<file path="src/rtl/spot_finder_pkg.sv">
// Shared constants, capture state encoding and the black-level helper
// for the spot finder front end.
package spot_finder_pkg;

   localparam int KERNEL_PIXELS = 32;
   localparam int PIX_W         = 8;
   localparam int WORD_W        = KERNEL_PIXELS * PIX_W;   // 256
   localparam int ADDR_W        = 14;
   localparam int SLOT_W        = $clog2(KERNEL_PIXELS);   // 5
   localparam int CNT_W         = 16;

   typedef enum logic [2:0] {
      ST_SYNC,
      ST_ARMED,
      ST_CAPTURE,
      ST_START,
      ST_WAIT_LO,
      ST_WAIT_HI
   } cap_state_t;

   // Saturating subtract of the black-level offset; never wraps below zero.
   function automatic logic [PIX_W-1:0] black_sub(input logic [PIX_W-1:0] pix,
                                                  input logic [PIX_W-1:0] lvl);
      return (pix > lvl) ? pix - lvl : '0;
   endfunction

endpackage

</file>
<file path="src/rtl/spot_kernel_packer.sv">
// Packs accepted pixels into a 32-slot kernel word. A completed kernel or a
// pad flush is presented on word/word_valid one cycle later. Slots are
// zeroed after every emitted word, so a flushed partial word carries 0x00
// in its unfilled slots without extra masking.
module spot_kernel_packer
   import spot_finder_pkg::*;
(
   input  logic              clk_in,
   input  logic              reset,
   input  logic              clear,
   input  logic              pix_accept,
   input  logic [PIX_W-1:0]  pix,
   input  logic              pad_flush,
   output logic [SLOT_W-1:0] slot,
   output logic              word_valid,
   output logic [WORD_W-1:0] word
);

   logic [KERNEL_PIXELS-1:0][PIX_W-1:0] slots, slots_nx;
   logic emit;

   assign emit = (pix_accept && slot == SLOT_W'(KERNEL_PIXELS-1)) || pad_flush;

   // Slot contents including the pixel being accepted this cycle.
   always_comb begin
      slots_nx = slots;
      if (pix_accept) slots_nx[slot] = pix;
   end

   // Slot register, slot counter and the one-cycle-latency output word.
   always_ff @(posedge clk_in) begin
      if (reset || clear) begin
         slots      <= '0;
         slot       <= '0;
         word_valid <= 1'b0;
         word       <= '0;
      end else begin
         word_valid <= emit;
         if (emit) begin
            word  <= slots_nx;
            slots <= '0;
            slot  <= '0;
         end else begin
            slots <= slots_nx;
            if (pix_accept) slot <= slot + 1'b1;
         end
      end
   end

endmodule

</file>
<file path="src/rtl/spot_frame_capture.sv">
// Camera frame capture for the spot finder: packs pixels into kernel words,
// writes them linearly to BRAM, measures frame geometry and hands a clean
// frame to the finder via finder_start / analysis_rdy.
// Optional feature: define SPOT_BLACK_LEVEL_EN to subtract BLACK_LEVEL
// (8-bit saturating) from each pixel before packing.
module spot_frame_capture
   import spot_finder_pkg::*;
#(
   parameter int MEM_DEPTH   = 16384,
   parameter int BLACK_LEVEL = 16
) (
   input  logic              clk_in,
   input  logic              reset,
   input  logic [PIX_W-1:0]  pix_in,
   input  logic              pix_valid,
   input  logic              line_valid,
   input  logic              frame_valid,
   input  logic              analysis_rdy,
   output logic              mem_we,
   output logic [ADDR_W-1:0] mem_wr_address,
   output logic [WORD_W-1:0] mem_wr_data,
   output logic [CNT_W-1:0]  cam_kernels_x,
   output logic [CNT_W-1:0]  cam_lines_y,
   output logic              finder_start,
   output logic              capture_busy,
   output logic              frame_error,
   output logic [CNT_W-1:0]  frames_dropped
);

`ifdef SPOT_BLACK_LEVEL_EN
   localparam bit BL_EN = 1'b1;
`else
   localparam bit BL_EN = 1'b0;
`endif
   localparam logic [ADDR_W:0] ADDR_LIMIT = (ADDR_W+1)'(MEM_DEPTH);

   cap_state_t state, state_nx;

   logic              fv_d, lv_d, fv_rise, fv_fall, lv_fall;
   logic [PIX_W-1:0]  pix_store;
   logic              pix_accept, pad_flush, pk_clear;
   logic [SLOT_W-1:0] slot;
   logic              word_valid;
   logic [ADDR_W:0]   addr_cnt;
   logic              ovf_now, line_err, err_now, err_frame, frame_bad, to_start;
   logic [CNT_W-1:0]  line_cnt, line_kern, kx_cur, kx_final, ly_final;

   // Black-level correction folds away to a wire when the feature is off.
   assign pix_store = BL_EN ? black_sub(pix_in, PIX_W'(BLACK_LEVEL)) : pix_in;

   assign fv_rise = frame_valid & ~fv_d;
   assign fv_fall = ~frame_valid & fv_d;
   assign lv_fall = ~line_valid & lv_d;

   assign pix_accept = (state == ST_CAPTURE) & pix_valid & line_valid;
   assign pad_flush  = (state == ST_CAPTURE) & lv_fall & (slot != '0);
   assign pk_clear   = (state == ST_ARMED) & fv_rise;

   // Overflow: the write beyond the last legal address is dropped.
   assign ovf_now   = word_valid & (addr_cnt >= ADDR_LIMIT);
   assign line_err  = (state == ST_CAPTURE) & lv_fall &
                      ((slot != '0) | ((line_cnt != '0) & (line_kern != kx_cur)));
   assign err_now   = ovf_now | line_err;
   assign frame_bad = err_frame | err_now;
   assign to_start  = (state == ST_CAPTURE) & (state_nx == ST_START);

   // Geometry as it stands once a line ending in this cycle is counted.
   assign ly_final = line_cnt + CNT_W'(lv_fall);
   assign kx_final = (lv_fall && line_cnt == '0) ? line_kern : kx_cur;

   assign mem_we         = word_valid & ~ovf_now;
   assign mem_wr_address = addr_cnt[ADDR_W-1:0];

   spot_kernel_packer u_packer (
      .clk_in     (clk_in),
      .reset      (reset),
      .clear      (pk_clear),
      .pix_accept (pix_accept),
      .pix        (pix_store),
      .pad_flush  (pad_flush),
      .slot       (slot),
      .word_valid (word_valid),
      .word       (mem_wr_data)
   );

   // State register.
   always_ff @(posedge clk_in) begin
      if (reset) state <= ST_SYNC;
      else       state <= state_nx;
   end

   // Next-state decode and state-derived outputs.
   always_comb begin
      state_nx     = state;
      finder_start = 1'b0;
      capture_busy = 1'b0;
      case (state)
         ST_SYNC:    if (!frame_valid) state_nx = ST_ARMED;
         ST_ARMED: begin
            capture_busy = 1'b1;
            if (fv_rise) state_nx = ST_CAPTURE;
         end
         ST_CAPTURE: begin
            capture_busy = 1'b1;
            if (fv_fall) state_nx = frame_bad ? ST_SYNC : ST_START;
         end
         ST_START: begin
            capture_busy = 1'b1;
            finder_start = 1'b1;
            state_nx     = ST_WAIT_LO;
         end
         ST_WAIT_LO: if (!analysis_rdy) state_nx = ST_WAIT_HI;
         ST_WAIT_HI: if (analysis_rdy)  state_nx = ST_SYNC;
         default:    state_nx = ST_SYNC;
      endcase
   end

   // Edge detectors and the BRAM address counter.
   always_ff @(posedge clk_in) begin
      if (reset) begin
         fv_d     <= 1'b0;
         lv_d     <= 1'b0;
         addr_cnt <= '0;
      end else begin
         fv_d <= frame_valid;
         lv_d <= line_valid;
         if (pk_clear)                 addr_cnt <= '0;
         else if (word_valid && !ovf_now) addr_cnt <= addr_cnt + 1'b1;
      end
   end

   // Per-frame geometry measurement and the frame's own error flag.
   always_ff @(posedge clk_in) begin
      if (reset || pk_clear) begin
         line_cnt  <= '0;
         line_kern <= '0;
         kx_cur    <= '0;
         err_frame <= 1'b0;
      end else begin
         if (err_now) err_frame <= 1'b1;
         if (state == ST_CAPTURE) begin
            if (pix_accept && slot == '0) line_kern <= line_kern + 1'b1;
            if (lv_fall) begin
               line_kern <= '0;
               line_cnt  <= line_cnt + 1'b1;
               if (line_cnt == '0) kx_cur <= line_kern;
            end
         end
      end
   end

   // Published geometry, sticky error and the dropped-frame counter.
   always_ff @(posedge clk_in) begin
      if (reset) begin
         cam_kernels_x  <= '0;
         cam_lines_y    <= '0;
         frame_error    <= 1'b0;
         frames_dropped <= '0;
      end else begin
         if (to_start) begin
            cam_kernels_x <= kx_final;
            cam_lines_y   <= ly_final;
            frame_error   <= 1'b0;
         end else if (err_now) begin
            frame_error <= 1'b1;
         end
         if ((state == ST_WAIT_LO || state == ST_WAIT_HI) && fv_rise &&
             frames_dropped != '1)
            frames_dropped <= frames_dropped + 1'b1;
      end
   end

endmodule

</file>
<file path="config.mk">
export PLATFORM = ihp-sg13g2
export DESIGN_NAME = spot_frame_capture
export DESIGN_NICKNAME = d
export VERILOG_FILES = /design/src/rtl/spot_finder_pkg.sv /design/src/rtl/spot_kernel_packer.sv /design/src/rtl/spot_frame_capture.sv
export SDC_FILE = /design/constraint.sdc
export NUM_CORES = 1
export LEC_CHECK = 0
export BUFFER_PORTS_ARGS = -buffer_cell sg13g2_buf_2
export CAP_MARGIN = 20
export CORE_AREA = 17 17 304 336
export CTS_BUF_LIST = sg13g2_buf_4 sg13g2_buf_8 sg13g2_buf_16
export DETAILED_ROUTE_END_ITERATION = 8
export DIE_AREA = 0 0 321 353
export GPL_TIMING_DRIVEN = 1
export PLACE_DENSITY = 0.82
export REMOVE_ABC_BUFFERS = 1
export SETUP_SLACK_MARGIN = 0.4
export SLEW_MARGIN = 20
export SYNTH_ARGS = -nofsm -noshare
export SYNTH_HDL_FRONTEND = slang
export SYNTH_SLANG_ARGS = --single-unit
export TNS_END_PERCENT = 50
</file>
<file path="constraint.sdc">
create_clock -name clk_in -period 1.8 [get_ports clk_in]
set_clock_uncertainty 0.05 [all_clocks]
set_input_delay 0.09 -clock clk_in [delete_from_list [all_inputs] [get_ports clk_in]]
set_output_delay 0.09 -clock clk_in [all_outputs]
set_load 0.005 [all_outputs]
</file>
==> results of run 1 <==
## flip-flops by register name, summed over array words and instances, names as in the netlist, 16 cells and up
| signal | flops |
|---|---|
| cam_kernels_x | 16 |
| cam_lines_y | 16 |
| frames_dropped | 16 |
| kx_cur | 16 |
| line_cnt | 16 |
| line_kern | 16 |
| u_packer.slots | 256 |
| u_packer.word | 256 |
## cell type report
| type | instances | area (µm²) | area share [%] |
|---|---|---|---|
| Sequential cell | 636 | 31200 | 44.2 |
| Multi-Input combinational cell | 1496 | 17100 | 24.3 |
| Clock inverter | 1 | 10.9 | 0.0154 |
| Clock buffer | 97 | 4400 | 6.23 |
| Timing Repair Buffer | 806 | 11900 | 16.9 |
| Tie cell | 636 | 4620 | 6.54 |
| Inverter | 242 | 1320 | 1.87 |
## critical path, stage by stage (launching register included)
cell	delay [ps]
dfrbpq_1	180
nand2b_2	140
buf_8	110
nor4_2	110
buf_2	150
nand4_1	270
buf_4	200
mux2_1	170
a22oi_1	120
inv_1	60
## layer usage
layer	track usage, %	routed length [µm]	vias up	share of wire (%)
Metal5	0.0363	507	-	0.38
Metal4	0.683	9630	40	7.2
Metal3	21.5	56300	1307	42
Metal2	32.4	67200	11100	50
Metal1	-	-	11000	-
## timing repair
item	4_1_cts	5_1_grt
pin swaps	87	103
setup buffers	74	77
setup endpoints to repair	602	625
hold endpoints to repair	7	0
resized for setup	338	298
hold buffers	4	0
## cell usage in the layout, fill, tap and decap left out, drive strengths merged, types with 32 or more instances in the layout
cell type  synthesis  final
nor2b             41     41
nand2            179    179
a21oi             32     32
nand3             38     38
inv              242    243
xnor2             51     51
nor3              72     72
nor2             162    162
tiehi              1    636
and2             266    266
buf              279    899
dfrbpq           636    636
o21ai            121    121
mux2             272    272
a22oi            121    121
xor2              38     38
## how the worst max path moves through the flow
stage / slack, ps / start / cells after the start / to
2_1_floorplan: -7270 / state[2] / 6 / u_packer.word[128]
5_1_grt: 40 / state[0] / 12 / u_packer.word[151]
3_3_place_gp: 90 / line_valid / 12 / u_packer.word[66]
6_report: 110 / state[0] / 9 / u_packer.word[156]
4_1_cts: 240 / state[0] / 9 / u_packer.word[156]
3_5_place_dp: 30 / state[1] / 8 / u_packer.word[88]
## power by group through the flow
stage               clock network, mW  registers [mW]  logic [mW]
finish                           12.1            19.2        1.80
global route                     12.6            19.2        1.89
CTS                              11.9            19.2        1.23
detailed placement                  0            19.4       0.894
global placement                    0            19.4       0.890
floorplan                           0            19.4       0.409
## logic make-up after synthesis
family | Yosys count | synth area share, %
AOI/OAI and AO/OA | 278 | 5.30
xor gates and xnor gates | 89 | 2.48
buffers and inverters | 521 | 8.40
DFF | 636 | 59.8
muxes | 272 | 9.48
other | 1 | 0.0139
and+or+nand+nor | 857 | 14.5
==> key figures, run 1 <==
Yosys
  – Synth warn: 1
  – Top post-synthesis cells by count: dfrbpq_1, mux2_1, and2_1
  – Register area share after synthesis: 59.8%
  – Top cell type's share of synthesized area: between 50% and 60%
  – Leading area contributor after synthesis: dfrbpq_1
  – Syn_area_per_cell: 19.6 µm²
  – Ys flop type: dfrbpq_1
  – #FFs+latches synth: about 640
  – Most area-consuming cells after synthesis: dfrbpq_1, mux2_1, and2_1
  – Post-Syn Area: 52100 µm²
  – Most numerous cell in the Yosys netlist: dfrbpq_1
  – Number of library cell types mapped by synthesis: 37
  – Post-Synthesis Cells: 2654

Placement
  – Placed cell count: about 3700
  – Cell Area, Placed: between 50000 and 60000 µm²
  – Buffers on Ports: 335
  – GPL Wtd Cong: around 0.56
  – Pre-CTS setup slack: 29.5 ps
  – Post-DP HPWL: around 80000 µm

Power
  – Sw Pwr: around 5.2 mW
  – Combinational power share: under 10%
  – Leak pwr: around 1900 nW
  – Power density cells: roughly 470 nW/µm²
  – Peak VDD IR: around 0.016 V
  – Pint: between 20 and 30 mW
  – Sw Ratio: between 10% and 20%
  – Clock power frac: between 30% and 40%
  – Sequential share of power: a little under 60%
  – Tot Pwr: roughly 33 mW

Floorplanning
  – Die W: 321 µm
  – Die Y: between 300 and 400 µm
  – Core box area: 89900 µm²
  – Initial Utilization: 57.9%
  – Tap cell count: 0
  – Die Area: 113000 µm²
  – Io pins: roughly 340
  – Core Rows: between 80 and 90

Routing
  – Post-Route WL: between 100000 and 150000 µm
  – Drt via density: around 6
  – Antenna viol nets, final: 0
  – Drt initial violations: ~2000
  – DRC: 0
  – Wire per inst: between 30 and 40 µm
  – Routed vias: around 23000
  – First-pass iteration count of the detailed router: 5

Finish
  – Final non-filler cell area: 70600 µm²
  – Non-Filler Instances: about 3900
  – Layout Utilization: 78.5%
  – Nets: a little under 4000
  – Ant diodes: 0
  – Share of cells above drive strength 1: ~22%
  – Filler Cells Inserted: ~3000
  – Area Overhead vs Synth: 35.5%

Timing
  – Worst-Margin Slew: around 330 ps
  – Peak Freq: roughly 0.6 GHz
  – Max-slew headroom: 87.0%
  – WHS: 82.6 ps
  – RSZ-0062 raised after global routing: true
  – Final Hold Fails: 0
  – Max-fanout violation count: 1
  – Final period util: between 90 and 100%
  – Post-route setup slack: roughly 110 ps
  – Min Tclk post-route: approximately 1700 ps
  – Final Setup Violations: 0
  – Final Max Tran Viols: 0
  – Total Neg Setup Slack: 0 ps

Clocking
  – Clock Path Buffers: 3
  – CTS tree: built
  – Clock Sinks: around 640
  – Inserted Clock Buffers: 97
  – Clock latency on the worst-skew pair: 330 ps
  – Worst-path clk slew: approximately 30 ps
  – Clock Tree Root: buf_16
  – H-tree depth: 4

Worst setup path
  – Worst EP required: 1950 ps
  – Reg2reg setup slack: 110 ps
  – CP Class: reg2reg
  – Crit. End Element: flip-flop
  – Startpoint Class: flip-flop
  – R2R depth: 9
  – R2R Path End: u_packer.word[156]
  – Critical path arrival: 1840 ps
  – R2R Path Start: state[0]
  – CP Max Fanout: 8

Global route
  – Remaining Overflow, GRT: 0
  – Largest net degree at the start of global routing: 17
  – First-pass GRT wire length: roughly 180000 µm
  – Initial antenna violation count: 0
  – Vias in the first global route: approximately 23000
  – Total GRT Usage: 13.4%

Hold path
  – Min-delay src: frame_valid
  – Hold Crit Class: in2reg
  – Worst Hold Depth: 4
  – Hold endpoint: state[1]

Flow run
  – Max-cap violations: 0

Outcome
  – Failing checks: max-fanout violations
  – Status: finished with violations
(Power assumes the default switching activity.)
==> inputs of run 2 (changes only) <==
--- a/config.mk
+++ b/config.mk
@@ -7,12 +7,15 @@
 export LEC_CHECK = 0
 export BUFFER_PORTS_ARGS = -buffer_cell sg13g2_buf_2
 export CAP_MARGIN = 20
-export CORE_AREA = 17 17 304 336
+export CELL_PAD_IN_SITES_DETAIL_PLACEMENT = 1
+export CELL_PAD_IN_SITES_GLOBAL_PLACEMENT = 1
+export CORE_AREA = 17 17 333 367
 export CTS_BUF_LIST = sg13g2_buf_4 sg13g2_buf_8 sg13g2_buf_16
 export DETAILED_ROUTE_END_ITERATION = 8
-export DIE_AREA = 0 0 321 353
+export DIE_AREA = 0 0 350 384
 export GPL_TIMING_DRIVEN = 1
-export PLACE_DENSITY = 0.82
+export HOLD_SLACK_MARGIN = 0.1
+export PLACE_DENSITY_LB_ADDON = 0.1
 export REMOVE_ABC_BUFFERS = 1
 export SETUP_SLACK_MARGIN = 0.4
 export SLEW_MARGIN = 20
==> run 2 against run 1 <==
Against the previous run:
- the run still ends with max-fanout violations unresolved
- critical path depth grew 1
- non-clock buffer count up 19
- core utilization is 15 points lower
- largest cell class unchanged
- largest power group unchanged
==> key figures, run 2 (synthesized netlist as in run 1, its figures left out) <==
Worst setup path
  – Delay of the slowest cell on the worst path: 220 ps (-50 ps)
  – Critical path arrival: 1740 ps (-100 ps)
  – Reg2reg setup slack: 220 ps (+110 ps)
  – Worst EP required: 1960 ps (about the same)
  – Kind of cell adding the most delay to the critical path: simple AND/OR/NAND/NOR gates
  – CP Max Fanout: 6 (-2)
  – Crit path buf inv count: 5 (+1)
  – CP max-delay cell: dfrbpq_1
  – CP cell instances: nor4_1 -> nand4_1 -> buf_2 -> buf_1 -> nor3_2 -> buf_8 -> buf_2 -> buf_8 -> nand2b_1 -> a21oi_2
  – R2R depth: 10 (+1)
  – R2R Path Start: line_cnt[15]
  – CP Class: reg2reg
  – R2R Path End: kx_cur[8]
  – Startpoint Class: flip-flop
  – Crit. End Element: flip-flop

Floorplanning
  – Die Area: 134000 µm² (+19%)
  – Die W: 350 µm (+9.0%)
  – Die Y: 384 µm (+8.8%)
  – Core box area: 110000 µm² (+22%)
  – Tap cell count: 0 (unchanged)
  – Core Rows: 92 (+11%)
  – Initial Utilization: 47.5% (-10 points)
  – Io pins: 336 (unchanged)

Power
  – Sequential share of power: 58.9% (+0.9 points)
  – Tot Pwr: 32.7 mW (-1.5%)
  – Power density cells: 470 nW/µm² (about the same)
  – Combinational power share: 4.3% (-1.1 points)
  – Sw Pwr: 5.00 mW (-4.4%)
  – Leak pwr: 2650 nW (+38%)
  – Pint: 27.7 mW (-0.97%)
  – Sw Ratio: 15.3% (-0.47 points)
  – Clock power frac: 36.8% (+0.2 points)
  – Peak VDD IR: 0.0120 V (-24%)

Placement
  – Buffers on Ports: 335 (unchanged)
  – Post-DP HPWL: 87900 µm (+10%)
  – GPL Wtd Cong: 0.534 (-4.5%)
  – Pre-CTS setup slack: -129 ps (-159 ps)
  – Cell Area, Placed: 59500 µm² (about the same)

Timing
  – WHS: 146 ps (+63.1 ps)
  – Final Max Tran Viols: 0 (unchanged)
  – RSZ-0062 raised after global routing: true
  – Worst-Margin Slew: 282 ps (-44.8 ps)
  – Final period util: 87.8% (-6.1 points)
  – Min Tclk post-route: 1580 ps (-110 ps)
  – Peak Freq: 0.633 GHz (+6.9%)
  – Final Setup Violations: 0 (unchanged)
  – Max-slew headroom: 88.7% (+1.8 points)
  – Post-route setup slack: 220 ps (+110 ps)
  – Final Hold Fails: 0 (unchanged)
  – Max-fanout violation count: 1 (unchanged)

Global route
  – Remaining Overflow, GRT: 0 (unchanged)
  – Largest net degree at the start of global routing: 17 (unchanged)
  – Initial antenna violation count: 0 (unchanged)
  – First-pass GRT wire length: 172000 µm (-3.1%)
  – Vias in the first global route: 22600 (-0.46%)
  – Total GRT Usage: 11.0% (-2.5 points)

Hold path
  – Worst Hold Depth: 4 (unchanged)
  – Hold endpoint: line_kern[11]
  – Hold Crit Class: in2reg
  – Min-delay src: reset

Routing
  – DR top layer: Metal4
  – Drt initial violations: 953 (-52%)
  – WL Metal2: 65700 µm (-2.2%)
  – Metal4 wire length: 2040 µm (-79%)
  – Drt via density: 5.35 (-11%)
  – First-pass iteration count of the detailed router: 5 (unchanged)
  – Routed wl Metal3: 51600 µm (-8.4%)
  – Routed vias: 21100 (-10%)
  – Antenna viol nets, final: 0 (unchanged)
  – DRC: 0 (unchanged)
  – Post-Route WL: 119000 µm (-11%)
  – Wire per inst: 30.4 µm (-11%)

Finish
  – Most common cell after layout, fill and taps aside: tiehi
  – Commonest cells after routing, fill and taps aside: tiehi, dfrbpq_1, buf_2
  – Area Overhead vs Synth: 33.5%
  – Nets: 3948 (+0.48%)
  – Ant diodes: 0 (unchanged)
  – Top Registers: u_packer.slots x256, u_packer.word x256
  – Final non-filler cell area: 69500 µm² (-1.5%)
  – Layout Utilization: 63.4% (-15 points)
  – Share of cells above drive strength 1: 24.1% (+2.1 points)

Clocking
  – H-tree depth: 4 (unchanged)
  – Clock latency on the worst-skew pair: 340 ps (about the same)
  – Clock Tree Root: buf_16
  – CTS tree: built
  – Clock Sinks: 636 (unchanged)
  – Clock Path Buffers: 3 (unchanged)
  – Inserted Clock Buffers: 97 (unchanged)
  – Worst-path clk slew: 30 ps (about the same)

Outcome
  – Status: finished with violations
  – Failing checks: max-fanout violations

Flow run
  – Max-cap violations: 0 (unchanged)
run 2: area by class of cell:
class	instances	area (µm²)
Fill cell	6541	40100
Sequential cell	636	31200
Tie cell	636	4620
Clock inverter	1	10.9
Inverter	242	1320
Timing Repair Buffer	825	10600
Multi-Input combinational cell	1496	17400
Clock buffer	97	4400
run 2: per-layer routing:
metal	vias to the layer above	GRT usage [%]
Metal5	-	0
Metal4	0	0.162
Metal3	247	17.8
Metal2	9764	26.7
Metal1	11000	-
run 2: metrics by stage:
stage	cells	TNS (ps)
3_3_place_gp	3672	-1080
6_report	3933	0
2_1_floorplan	3010	-3174230
5_1_grt	3933	0
3_5_place_dp	3676	-3730
4_1_cts	3826	0
run 2: worst max path at each step:
stage,from,to,slack [ps],cells after the start
6_report,line_cnt[15],kx_cur[8],220,10
5_1_grt,state[0],cam_kernels_x[11],150,11
4_1_cts,state[0],u_packer.word[171],270,9
3_5_place_dp,state[1],u_packer.slots[116],-130,11
3_3_place_gp,u_packer.slot[1],cam_kernels_x[5],-50,9
2_1_floorplan,state[2],u_packer.word[128],-7270,6
run 2: power by group through the flow:
stage	sequential, mW	combinational, mW	clock (mW)
2_1_floorplan	19.4	0.409	0
3_3_place_gp	19.4	0.887	0
3_5_place_dp	19.4	0.903	0
4_1_cts	19.2	1.08	12.1
5_1_grt	19.2	1.55	12.6
6_report	19.2	1.42	12.0
run 2: what timing repair did:
item,CTS,global route
setup buffers,39,107
pin swaps,32,154
endpoints found under the setup margin,613,623
gates resized for setup,222,434
hold buffers,13,0
endpoints found under the hold margin,39,0
run 2: worst min-delay path, cell delays in order:
cell and delay, ps:
buf_2 110, nor2b_2 90, nand2_1 130, nor2_1 70
